--- src/rtl/rv_pkg.sv ---
// rv_pkg: register-file widths and the writeback request type
package rv_pkg;
  localparam int XLEN = 32;
  localparam int REG_ADDR_W = 5;
  typedef logic [REG_ADDR_W-1:0] reg_addr_t;
  typedef struct packed {
    reg_addr_t       rd;
    logic [XLEN-1:0] data;
  } wb_req_t;
endpackage

--- src/rtl/rf_bypass.sv ---
// rf_bypass: one read-operand mux forwarding the registered writeback over the raw file value
module rf_bypass
  import rv_pkg::*;
(
  input  reg_addr_t       rs_addr,
  input  logic [XLEN-1:0] rf_data,
  input  wb_req_t         wb,
  input  logic            wb_we,
  output logic [XLEN-1:0] rs_data
);
  always_comb rs_data = (rs_addr == '0) ? '0 : (wb_we && wb.rd == rs_addr) ? wb.data : rf_data;
endmodule

--- src/rtl/writeback_arbiter.sv ---
// writeback_arbiter: merges ALU and mem results onto the register file write port, with read bypass
module writeback_arbiter
  import rv_pkg::*;
#(
  parameter int STARVE_LIMIT = 4
) (
  input  logic                  clk,
  input  logic                  rst_n,
  input  logic                  alu_valid,
  output logic                  alu_ready,
  input  logic [REG_ADDR_W-1:0] alu_rd,
  input  logic [XLEN-1:0]       alu_data,
  input  logic                  mem_valid,
  output logic                  mem_ready,
  input  logic [REG_ADDR_W-1:0] mem_rd,
  input  logic [XLEN-1:0]       mem_data,
  output logic [REG_ADDR_W-1:0] rf_rd_addr,
  output logic [XLEN-1:0]       rf_rd_data,
  output logic                  rf_reg_write,
  input  logic [REG_ADDR_W-1:0] rs1_addr,
  input  logic [REG_ADDR_W-1:0] rs2_addr,
  input  logic [XLEN-1:0]       rs1_rf_data,
  input  logic [XLEN-1:0]       rs2_rf_data,
  output logic [XLEN-1:0]       rs1_data,
  output logic [XLEN-1:0]       rs2_data
);
  localparam logic [3:0] LIMIT = 4'(STARVE_LIMIT);
  if (STARVE_LIMIT < 1 || STARVE_LIMIT > 15) begin : g_bad_limit
    $error("STARVE_LIMIT must be in 1..15");
  end
  logic [3:0] starve_cnt_q, starve_cnt_d;
  wb_req_t    out_q, out_d;
  logic       we_q, we_d;
  logic       mem_wins;
  always_comb begin
    mem_wins     = mem_valid && (!alu_valid || starve_cnt_q == LIMIT);
    mem_ready    = rst_n && mem_wins;
    alu_ready    = rst_n && alu_valid && !mem_wins;
    starve_cnt_d = (!mem_valid || mem_ready) ? '0 : (starve_cnt_q == LIMIT) ? LIMIT : starve_cnt_q + 4'd1;
    out_d        = mem_ready ? '{rd: mem_rd, data: mem_data} : alu_ready ? '{rd: alu_rd, data: alu_data} : out_q;
    we_d         = (mem_ready && mem_rd != '0) || (alu_ready && alu_rd != '0);
    // a write registered just before reset is dropped in the reset cycle itself
    rf_reg_write = we_q && rst_n;
    rf_rd_addr   = out_q.rd;
    rf_rd_data   = out_q.data;
  end
  always_ff @(posedge clk) begin
    if (!rst_n) begin
      starve_cnt_q <= '0;
      out_q        <= '0;
      we_q         <= 1'b0;
    end else begin
      starve_cnt_q <= starve_cnt_d;
      out_q        <= out_d;
      we_q         <= we_d;
    end
  end
  rf_bypass u_byp1 (.rs_addr(rs1_addr), .rf_data(rs1_rf_data), .wb(out_q), .wb_we(rf_reg_write), .rs_data(rs1_data));
  rf_bypass u_byp2 (.rs_addr(rs2_addr), .rf_data(rs2_rf_data), .wb(out_q), .wb_we(rf_reg_write), .rs_data(rs2_data));
endmodule

--- config.mk ---
export PLATFORM = ihp-sg13g2
export DESIGN_NAME = writeback_arbiter
export DESIGN_NICKNAME = d
export VERILOG_FILES = /design/src/rtl/rv_pkg.sv /design/src/rtl/rf_bypass.sv /design/src/rtl/writeback_arbiter.sv
export SDC_FILE = /design/constraint.sdc
export NUM_CORES = 1
export LEC_CHECK = 0
export ABC_AREA = 1
export BUFFER_PORTS_ARGS = -buffer_cell sg13g2_buf_2
export CORE_MARGIN = 20
export CORE_UTILIZATION = 40
export CTS_BUF_LIST = sg13g2_buf_8 sg13g2_buf_16
export CTS_CLUSTER_DIAMETER = 30
export DETAILED_ROUTE_END_ITERATION = 6
export GPL_TIMING_DRIVEN = 0
export PLACE_DENSITY = 0.81
export SETUP_SLACK_MARGIN = 0.2
export SYNTH_ARGS = -nofsm -noshare
export SYNTH_HDL_FRONTEND = slang
export SYNTH_SLANG_ARGS = --single-unit
--- constraint.sdc ---
create_clock -name clk -period 1.1 [get_ports clk]
set_input_delay 0.11 -clock clk [delete_from_list [all_inputs] [get_ports clk]]
set_output_delay 0.11 -clock clk [all_outputs]
set_load 0.02 [all_outputs]
Yosys cells after proc, flatten, opt, wreduce, memory -nomap -nowiden
Cells that the tools add are included.
- word-level logic and storage cells: 39
- flip-flop bits (word level): 42
- input bits: 152
- bitwise operators: 1
- equal/unequal tests: 3
- mux-type cells: 7
- reduce and logical (&&, ||, !) cells: 22
- add/subtract/negate cells: 1
- operators by type and width (kind ; number):
    $mux 32 ; 4
    $mux 37 ; 2
    $eq 5x5->1 ; 2
    $logic_not 5->1 ; 2
    $reduce_bool 5->1 ; 2
    $logic_and 1x1->1 ; 9
    $add 4x1->4 const B ; 1
    $eq 4x3->1 const B ; 1
    $logic_not 1->1 ; 3
    $logic_or 1x1->1 ; 3
    $mux 3 ; 1
    $reduce_or 3->1 ; 1
    $reduce_bool 2->1 ; 1
    $reduce_or 2->1 ; 1
    $not 1->1 ; 1

Logic depth before layout (Yosys ltp)
Gate-level depths: netlist (run 1).
- depth in word-level cells: 7
- depth in mapped cells: 10
- gate-level depth less buffers: 8

Modules after synthesis
A second synthesis (run 1) with hierarchy kept.
- cell total of the unflattened synthesis: 747
- area total of the unflattened synthesis: 7912.6 um2
- by module, submodules not included (module ; cells an instance ; sequential area each (um2) ; area an instance (um2) ; times used):
    writeback_arbiter ; 357 ; 2057.5 ; 4788.2 ; 1
    rf_bypass ; 195 ; 0.0 ; 1562.2 ; 2

Worst setup path before layout (run 1)
No wires, ideal clock.
- path type: reg-to-output
- start: register out_q, in the netlist rf_rd_addr[2]
- end: output port rs1_data[10]
- slack: -0.004 ns
- data arrival time: 0.994 ns
- cell stages (with the launch flop): 8
- buffers on the path: 2
- data required time: 0.990 ns
- cell sequence: dfrbpq_1 > xnor2_1 > nand2_1 > nor2_1 > buf_2 > buf_1 > a21oi_1 > nor2_1
- cells in the longest elaborated chain, start to end: 4
- ends and longest elaborated chain (element ; line ; RTL):
    start: declaration ; writeback_arbiter.sv:32 ; wb_req_t out_q, out_d;
    start signal: assignment ; writeback_arbiter.sv:54 ; out_q <= out_d;
    $eq 5x5->1 ; rf_bypass.sv:11 ; always_comb rs_data = (rs_addr == '0) ? '0 : (wb_we && wb.rd == rs_addr) ? wb.data : rf_data;
    $logic_and 1x1->1 ; rf_bypass.sv:11 ;
    $mux 32 (2 in series) ; rf_bypass.sv:11 ;
    end: declaration ; writeback_arbiter.sv:24 ; output logic [XLEN-1:0] rs1_data,
No other way between the ends.

Worst setup path after layout (run 1)
- start: register out_q, in the netlist rf_rd_addr[3]
- end: output port rs2_data[8]
- cells in the longest elaborated chain, start to end: 4
- ends and longest elaborated chain (element ; line ; RTL):
    $eq 5x5->1 ; rf_bypass.sv:11 ;
    $logic_and 1x1->1 ; rf_bypass.sv:11 ;
    $mux 32 (2 in series) ; rf_bypass.sv:11 ;
    end: declaration ; writeback_arbiter.sv:25 ; output logic [XLEN-1:0] rs2_data
No other way between the ends.

==> flow_summary.json, run 1 <==
{
  "dp.final_hpwl_mm": 22.2,
  "p_switching_mw": 1.41,
  "syn_inst": 679,
  "drive_above_1_share_pct": 50.3,
  "min_to": "we_q$_SDFF_PN0_",
  "fin_crit_ps": 1480,
  "clk_latency_ps": 180,
  "min_from": "alu_rd[1]",
  "status": "complete, but fails checks",
  "yosys-top-cells-area": "dfrbpq_1 28%, nand3_1 13%, nor2_1 12%",
  "path_class": "flip-flop to output port",
  "cts-root-buf": "buf_8",
  "gp_congestion": 0.603,
  "rsz0062_at_grt": "yes",
  "synth-seq-area-share_pct": 28.3,
  "layout_common_cells": "222 x buf_2, 107 x nand3_1, 99 x buf_8, 96 x nand2_1, 76 x nor2_2",
  "nNetsFinal": 1246,
  "cts_buffers": 9,
  "clock_skew_ps": 4.55,
  "cts_tree": "done",
  "end_kind": "output port",
  "synth_top_cell_by_area": "dfrbpq_1",
  "required_ps": 990,
  "synth-warning-count": 1,
  "layout_commonest_cell": "buf_2",
  "reg2reg_to": "starve_cnt_q[3]$_SDFF_PP0_",
  "fin_area_mm2": 0.0146,
  "period_share_pct": 134,
  "row_count": 34,
  "drtIter0Drc": 451,
  "hp-class": "primary input to flip-flop",
  "drv_slew": 0,
  "finalHoldViolations": 0,
  "tightest_slew_ps": 208,
  "drv_fanout": 0,
  "intPower_mw": 3.91,
  "dpl_worst_slack_ps": -528,
  "setup_ws_ps": -379,
  "arrival_ps": 1370,
  "firstDrtPassIters": 4,
  "antenna_cells": 0,
  "slew_headroom_pct": 91.7,
  "start_util_pct": 42.0,
  "drtAntennaViolNets": 0,
  "antenna_found_initial": 0,
  "numPlacedInstances": 1028,
  "cts-hold-fix-buffers": 0,
  "critPathMaxStageDelay_ps": 220,
  "place_area_mm2": 0.0108,
  "avgViaCountPerCell": 5.64,
  "ir_drop_mv": 8.59,
  "holdWs_ps": 160,
  "drc": 0,
  "pwr-share-seq_pct": 42.5,
  "p_comb_share_pct": 37.6,
  "instances_no_fill": 1098,
  "wl_per_cell_um": 30.0,
  "io-pin-count": 256,
  "clk_pin_slew_ps": 30,
  "synth_top_area_share_pct": 28.3,
  "critPathLaunchType": "flip-flop",
  "min_path_cells": 3,
  "grt.total_usage_pct": 13.0,
  "cp_cell_sequence": "nor2_1 -> nor2_2 -> nand2_1 -> nor2_2 -> buf_2 -> buf_2 -> buf_8 -> nand3_1 -> nand2_1 -> nor2b_2 -> buf_8",
  "io_buffer_count": 255,
  "ys_ff_latch": 42,
  "wirelength_mm": 32.9,
  "die_h_um": 175,
  "synth.distinct_cells": 20,
  "crit_path_top_delay_cell": "dfrbpq_2",
  "die_area_mm2": 0.0305,
  "maxCapViolations": 0,
  "fmax_mhz": 676,
  "cp_max_fo": 8,
  "power.share.clock_pct": 19.9,
  "dieWidth_um": 175,
  "power.share.switching_pct": 26.5,
  "reg2reg_depth": 14,
  "grt_max_degree": 9,
  "grt_overflow_total": 0,
  "r2r_setup_slack_ps": -110,
  "reg2reg_from": "starve_cnt_q[2]$_SDFF_PP0_",
  "clock_path_buffers": 2,
  "vias": 6197,
  "finalSetupViolations": 79,
  "grt_pass1_vias": 5882,
  "tapCellCount": 0,
  "grt_pass1_wl_mm": 44.3,
  "cts.sinks": 42,
  "cellLeakagePower_nw": 371,
  "synthesis.area_mm2": 0.00726,
  "core_mm2": 0.0173,
  "synth.avg_cell_area_um2": 10.7,
  "power_density_mw_per_mm2": 366,
  "violations": "negative setup slack",
  "area_growth_pct": 100,
  "cts_max_level": 3
}
[synth_stat cells]
library cell / n
nor2b_1: 67
nand3_1: 107
nand2_2: 1
inv_1: 47
nor2_2: 1
tiehi: 1
xor2_1: 2
nor2_1: 124
nor3_1: 4
buf_1: 33
nand2b_1: 32
dfrbpq_1: 42
a21oi_2: 1
buf_4: 8
o21ai_1: 41
nand2_1: 115
xnor2_1: 4
buf_2: 15
a21oi_1: 33
or4_1: 1
[cells by family (layout without fill, tap and decap cells)]
logic type | Yosys count | after routing | synth area share [%]
other | 1 | 42 | 0.100
AND/OR/NAND/NOR | 452 | 452 | 50.6
XOR/XNOR | 6 | 6 | 1.20
buffers and inverters | 103 | 481 | 10.3
AO/OA/AOI/OAI | 75 | 75 | 9.45
flip-flops | 42 | 42 | 28.3
[registers in the layout (all words and copies together) (netlist names)]
signal / count
rf_rd_data: 32
starve_cnt_q: 4
rf_rd_addr: 5
we_q: 1
[power by group through the flow]
stage | clock network (mW) | logic [mW] | registers, mW
2_1_floorplan | 0 | 0.655 | 2.31
3_5_place_dp | 0 | 1.27 | 2.27
3_3_place_gp | 0 | 1.21 | 2.27
5_1_grt | 1.14 | 2.10 | 2.27
6_report | 1.06 | 2.00 | 2.26
4_1_cts | 1.07 | 1.78 | 2.26
[per-stage QoR]
stage	power [mW]	TNS, ps	utilization [%]
detailed placement	3.54	-29410	62.3
finish	5.32	-19550	84.3
global placement	3.47	-6060	60.1
CTS	5.10	-16780	79.0
floorplan	2.97	0	-
global route	5.50	-26450	84.3
[routing by layer]
| layer | GRT usage, % | vias up | routed length (µm) |
|---|---|---|---|
| Metal5 | 0 | - | 1 |
| Metal4 | 0.781 | 2 | 2430 |
| Metal3 | 19.2 | 339 | 13100 |
| Metal2 | 33.9 | 2873 | 17400 |
| Metal1 | - | 2983 | - |
[timing repair]
item | CTS | global route
endpoints found under the setup margin | 108 | 108
setup buffers | 41 | 14
endpoints found under the hold margin | 0 | 0
gates resized for setup | 247 | 107
pin swaps | 71 | 71
gates cloned | 0 | 0
[layout make-up]
class / count / area [µm²]
Sequential cell: 42 / 2070
Fill cell: 616 / 2720
Buffer: 56 / 1180
Clock buffer: 9 / 212
Tie cell: 42 / 305
Clock inverter: 6 / 32.7
Multi-Input combinational cell: 533 / 5130
Inverter: 47 / 272
Timing Repair Buffer: 363 / 5340
[worst max-delay path, delay by kind of cell (launching register included)]
family | cells | cell delay, ps
simple gates | 7 | 570
buf+inv | 4 | 410
flops | 1 | 220
[how the worst max path moves through the flow]
stage                               start           end  slack (ps)  cells past startpoint
5_1_grt        rf_rd_addr[3]$_SDFFE_PN0P_   rs2_data[8]        -450                     11
3_3_place_gp                        rst_n   rs2_data[1]        -210                     10
6_report       rf_rd_addr[3]$_SDFFE_PN0P_   rs2_data[8]        -380                     11
2_1_floorplan  rf_rd_addr[4]$_SDFFE_PN0P_  rs2_data[10]         120                      7
3_5_place_dp                        rst_n  rs1_data[24]        -530                     13
4_1_cts        rf_rd_addr[2]$_SDFFE_PN0P_  rs2_data[13]        -310                     10
Note: power is estimated with default switching activity, not from simulation.
==> run 2, diff against run 1 <==
--- a/config.mk
+++ b/config.mk
@@ -5,7 +5,6 @@
 export SDC_FILE = /design/constraint.sdc
 export NUM_CORES = 1
 export LEC_CHECK = 0
-export ABC_AREA = 1
 export BUFFER_PORTS_ARGS = -buffer_cell sg13g2_buf_2
 export CORE_MARGIN = 20
 export CORE_UTILIZATION = 40
==> flow_summary.json, run 2 <==
{
  "status": "complete, but fails checks",
  "violations": "negative setup slack",
  "synthXorXnorAreaFrac_pct": 2.34,
  "required_ps": 990,
  "core_mm2": 0.0180,
  "critPathLaunchType": "flip-flop",
  "firstDrtPassIters": 5,
  "synth-simple-area-share_pct": 33.4,
  "rsz0062_at_grt": "yes",
  "grt_pass1_vias": 5445,
  "vias": 5858,
  "fin_crit_ps": 1460,
  "cts_tree": "done",
  "nNetsFinal": 1123,
  "cp_max_fo": 6,
  "setup_ws_ps": -359,
  "die_h_um": 176,
  "drv_fanout": 0,
  "drtAntennaViolNets": 0,
  "cts-root-buf": "buf_8",
  "synth.avg_cell_area_um2": 13.2,
  "multiInputGateArea_mm2": 0.00465,
  "r2r_setup_slack_ps": 10,
  "synth_top_cell_by_area": "dfrbpq_1",
  "antenna_found_initial": 0,
  "cellLeakagePower_nw": 475,
  "holdWs_ps": 144,
  "cts.sinks": 42,
  "wirelength_mm": 28.5,
  "grt_overflow_total": 0,
  "yosys-top-cells-area": "dfrbpq_1 28%, o21ai_1 12%, nand4_1 11%",
  "layout_common_cells": "281 x buf_2, 102 x nand2_1, 97 x o21ai_1, 81 x buf_1, 74 x nand4_1",
  "drc": 0,
  "area_growth_pct": 64.0,
  "io_buffer_count": 252,
  "synth_comb_area_leader": "simple AND/OR/NAND/NOR gates",
  "tightest_slew_ps": 224,
  "syn_inst": 565,
  "die_area_mm2": 0.0311,
  "cts_max_level": 3,
  "arrival_ps": 1350,
  "largest_reg_flops": 32,
  "finalHoldViolations": 0,
  "synth_common_cells": "102 x nand2_1, 97 x o21ai_1, 74 x nand4_1, 42 x dfrbpq_1, 39 x buf_1",
  "synth_compound_area_share_pct": 18.6,
  "hp-class": "primary input to flip-flop",
  "synth.distinct_cells": 26,
  "drv_slew": 0,
  "tapCellCount": 0,
  "grt_pass1_wl_mm": 40.2,
  "grt.total_usage_pct": 11.5,
  "drive_above_1_share_pct": 37.4,
  "clock_skew_ps": 6.49,
  "synth.area.mux_share_pct": 7.81,
  "dieWidth_um": 176,
  "layout_commonest_cell": "buf_2",
  "clock_path_buffers": 2,
  "yosys_most_used_dff": "dfrbpq_1",
  "fin_util_pct": 67.8,
  "seq_area_mm2": 0.00207,
  "end_kind": "output port",
  "avgViaCountPerCell": 6.00,
  "gp_congestion": 0.579,
  "synth_most_common_cell": "nand2_1",
  "synth_top_area_share_pct": 27.7,
  "finalSetupViolations": 65,
  "slew_headroom_pct": 91.1,
  "synthesis.area_mm2": 0.00743,
  "io-pin-count": 256,
  "cts_buffers": 9,
  "grt_max_degree": 9,
  "path_class": "flip-flop to output port",
  "period_share_pct": 133,
  "cts-hold-fix-buffers": 0,
  "fmax_mhz": 685,
  "maxCapViolations": 0,
  "wl_per_cell_um": 29.2,
  "row_count": 35,
  "drtIter0Drc": 445,
  "ir_drop_mv": 10.9,
  "start_util_pct": 41.4,
  "fill_cells": 919,
  "synth-seq-area-share_pct": 27.7,
  "antenna_cells": 0,
  "clk_latency_ps": 170,
  "ys_ff_latch": 42,
  "clk_pin_slew_ps": 30,
  "power_density_mw_per_mm2": 382,
  "dp.final_hpwl_mm": 22.9,
  "synth-warning-count": 1
}
## run 2: cell types whose count changed after synthesis, moves of 34 or more
cell	change
nor2_1	-118
nand3_1	-97
nand4_1	+74
o21ai_1	+56
inv_1	-44
and2_1	+35
nor2b_1	-34
## run 2: critical path, cell delays in order (launching register included)
cell,delay [ps]
dfrbpq_2,200
xor2_1,120
nor4_2,180
buf_8,130
and2_1,110
buf_8,100
buf_1,90
buf_8,80
o21ai_1,60
buf_2,110
## run 2: cell families after synthesis
kind of cell              count (synthesis)
DFF                                      42
muxes                                    32
and+or+nand+nor                         276
AOI/OAI and AO/OA                       133
buffers and inverters                    69
other                                     1
xor gates and xnor gates                 12
## run 2: per-stage QoR
step	power, mW	instance area [µm²]	setup WS (ps)	TNS (ps)	cells
after global routing	4.81	12200	-448	-26660	976
after floorplan	2.89	7810	-123	-7600	606
after detailed placement	3.45	10500	-616	-42190	916
final	4.66	12200	-359	-20790	976
after global placement	3.40	10100	-408	-25150	858
after CTS	4.62	11900	-333	-19850	963
## run 2: power breakdown
group / total (mW) / internal [mW] / switching (mW)
sequential: 2.29 / 2.20 / 0.0934
combinational: 1.31 / 0.660 / 0.650
clock: 1.06 / 0.621 / 0.434
total: 4.66 / 3.48 / 1.18
## run 2: layout make-up
type	count	share of cell area, %
Buffer	65	8.16
Clock inverter	7	0.313
Sequential cell	42	17.0
Timing Repair Buffer	354	31.9
Tie cell	42	2.50
Clock buffer	9	1.74
Multi-Input combinational cell	453	38.2
Inverter	4	0.194
## run 2: path summary, 6_finish.rpt
path,from,end,cells after the start
hold / removal,mem_rd[0],rf_rd_addr[0]$_SDFFE_PN0P_,3
hold reg to reg,rf_rd_data[13]$_SDFFE_PN0P_,rf_rd_data[13]$_SDFFE_PN0P_,2
setup reg to reg,starve_cnt_q[2]$_SDFF_PP0_,rf_rd_data[29]$_SDFFE_PN0P_,7
setup / recovery,rf_rd_addr[4]$_SDFFE_PN0P_,rs1_data[31],9
## run 2: per-layer routing
metal	up-vias	GRT usage, %	wire length [µm]
Metal1	2870	-	-
Metal2	2691	31.3	15300
Metal3	292	16.4	11500
Metal4	5	0.205	1610
Metal5	-	0	19
## run 2: repair_timing
item	4_1_cts	5_1_grt
pin swaps	61	30
cloned	0	0
endpoints found under the setup margin	108	108
gates resized for setup	115	15
setup buffers	31	13
==> run 3, diff against run 2 <==
--- a/config.mk
+++ b/config.mk
@@ -13,6 +13,7 @@
 export DETAILED_ROUTE_END_ITERATION = 6
 export GPL_TIMING_DRIVEN = 0
 export PLACE_DENSITY = 0.81
+export RECOVER_POWER = 50
 export SETUP_SLACK_MARGIN = 0.2
 export SYNTH_ARGS = -nofsm -noshare
 export SYNTH_HDL_FRONTEND = slang
==> flow_summary.json, run 3 (same netlist as run 2, synthesis figures left out) <==
{
  "gp_congestion": 0.579,
  "fin_crit_ps": 1460,
  "min_path_cells": 3,
  "finalHoldViolations": 0,
  "wl_metal3_mm": 11.4,
  "wl_per_cell_um": 29.1,
  "io-pin-count": 256,
  "reg2reg_to": "rf_rd_data[29]$_SDFFE_PN0P_",
  "tightest_slew_ps": 236,
  "grt_pass1_vias": 5445,
  "die_area_mm2": 0.0311,
  "clock_path_buffers": 2,
  "cts-hold-fix-buffers": 0,
  "critPathMaxStageDelay_ps": 200,
  "crit_path_top_delay_cell": "dfrbpq_2",
  "grt.total_usage_pct": 11.5,
  "drv_fanout": 0,
  "fin_setup_tns_ps": -20740,
  "cts_tree": "done",
  "row_count": 35,
  "drive_above_1_share_pct": 34.0,
  "multiInputGateArea_mm2": 0.00465,
  "min_to": "rf_rd_addr[0]$_SDFFE_PN0P_",
  "drtAntennaViolNets": 0,
  "largest_reg_flops": 32,
  "cp_cell_sequence": "xor2_1 -> nor4_2 -> buf_8 -> and2_1 -> buf_8 -> buf_1 -> buf_8 -> o21ai_1 -> buf_2",
  "arrival_ps": 1350,
  "vias": 5795,
  "required_ps": 990,
  "core_mm2": 0.0180,
  "clock_skew_ps": 6.27,
  "power_density_mw_per_mm2": 382,
  "r2r_setup_slack_ps": 20,
  "end_kind": "output port",
  "grt_pass1_wl_mm": 40.2,
  "place_area_mm2": 0.0105,
  "critPathLaunchType": "flip-flop",
  "metal4_length_mm": 1.79,
  "violations": "negative setup slack",
  "die_h_um": 176,
  "drc": 0,
  "metal2Wirelength_mm": 15.1,
  "min_from": "mem_rd[0]",
  "antenna_found_initial": 0,
  "status": "complete, but fails checks",
  "hp-class": "primary input to flip-flop",
  "cts.sinks": 42,
  "reg2reg_from": "starve_cnt_q[2]$_SDFF_PP0_",
  "rsz0062_at_grt": "yes",
  "slew_headroom_pct": 90.6,
  "drv_slew": 0,
  "p_total_mw": 4.63,
  "setup_ws_ps": -364,
  "path_class": "flip-flop to output port",
  "cp_top_family": "buffers and inverters",
  "wirelength_mm": 28.4,
  "grt_overflow_total": 0,
  "tapCellCount": 0,
  "fin_area_mm2": 0.0121,
  "fmax_mhz": 683,
  "clk_latency_ps": 170,
  "nNetsFinal": 1123,
  "start_util_pct": 41.4,
  "cts_max_level": 3,
  "cellLeakagePower_nw": 474,
  "layout_common_cells": "248 x buf_2, 114 x buf_1, 102 x nand2_1, 97 x o21ai_1, 74 x nand4_1",
  "cts-root-buf": "buf_8",
  "antenna_cells": 0,
  "drtIter0Drc": 444,
  "cp_max_fo": 6,
  "crit_buf_inv": 5,
  "crit_top_cell": "buf_8",
  "avgViaCountPerCell": 5.94,
  "grt_max_degree": 9,
  "finalSetupViolations": 65,
  "dp.final_hpwl_mm": 22.9,
  "instances_no_fill": 976,
  "area_growth_pct": 63.2,
  "ir_drop_mv": 10.9,
  "maxCapViolations": 0,
  "reg2reg_depth": 7,
  "fill_cells": 934,
  "period_share_pct": 133,
  "io_buffer_count": 252,
  "layout_commonest_cell": "buf_2",
  "dieWidth_um": 176,
  "seq_area_mm2": 0.00207,
  "firstDrtPassIters": 5,
  "cts_buffers": 9,
  "numPlacedInstances": 916,
  "clk_pin_slew_ps": 30
}
==> run 3: worst register-to-register path, stage delays in order (launching register included) <==
cell and delay, ps:
dfrbpq_2 180, nor2b_2 130, a21oi_2 110, buf_2 110
buf_8 80, buf_1 70, a221oi_1 180, o21ai_1 90
==> run 3: layer usage <==
| metal | track usage (%) | vias up | part of all wire [%] |
|---|---|---|---|
| Metal1 | - | 2871 | - |
| Metal5 | 0 | - | 0.071 |
| Metal4 | 0.205 | 4 | 6.3 |
| Metal3 | 16.4 | 269 | 40 |
| Metal2 | 31.3 | 2651 | 53 |
==> run 3: cell type report <==
class | count | area share, %
clock buffer | 9 | 1.75
clock inverter | 7 | 0.314
tie | 42 | 2.51
inverter | 4 | 0.194
timing repair buffer | 354 | 31.6
sequential | 42 | 17.1
multi-input combinational | 453 | 38.4
buffer | 65 | 8.20
==> run 3: report_power, final <==
group / total (mW) / internal, mW / switching, mW
registers: 2.29 / 2.20 / 0.0917
logic: 1.29 / 0.641 / 0.648
clock network: 1.05 / 0.621 / 0.432
total: 4.63 / 3.46 / 1.17
==> run 3: what timing repair did <==
action / 4_1_cts / 5_1_grt
pin swaps: 61 / 30
gates resized for setup: 115 / 15
setup buffers: 31 / 13
endpoints found under the setup margin: 108 / 108
==> run 3: worst max-delay path by stage <==
stage	startpoint	endpoint	slack [ps]	depth (start not counted)
after floorplan	rf_rd_addr[4]$_SDFFE_PN0P_	rs1_data[10]	-120	6
after global placement	rf_rd_addr[3]$_SDFFE_PN0P_	rs2_data[28]	-410	7
after detailed placement	rf_rd_addr[1]$_SDFFE_PN0P_	rs2_data[28]	-620	8
after CTS	rf_rd_addr[3]$_SDFFE_PN0P_	rs2_data[11]	-330	9
after global routing	rf_rd_addr[4]$_SDFFE_PN0P_	rs1_data[0]	-450	9
final	rf_rd_addr[4]$_SDFFE_PN0P_	rs1_data[31]	-360	9
==> run 3: through the flow <==
stage                     hold WS [ps]  utilization (%)  setup WS, ps
after floorplan                    246                -          -123
after global placement             305             56.2          -408
after detailed placement           314             58.5          -616
after CTS                          130             66.4          -333
after global routing               135             67.5          -448
final                              144             67.5          -364
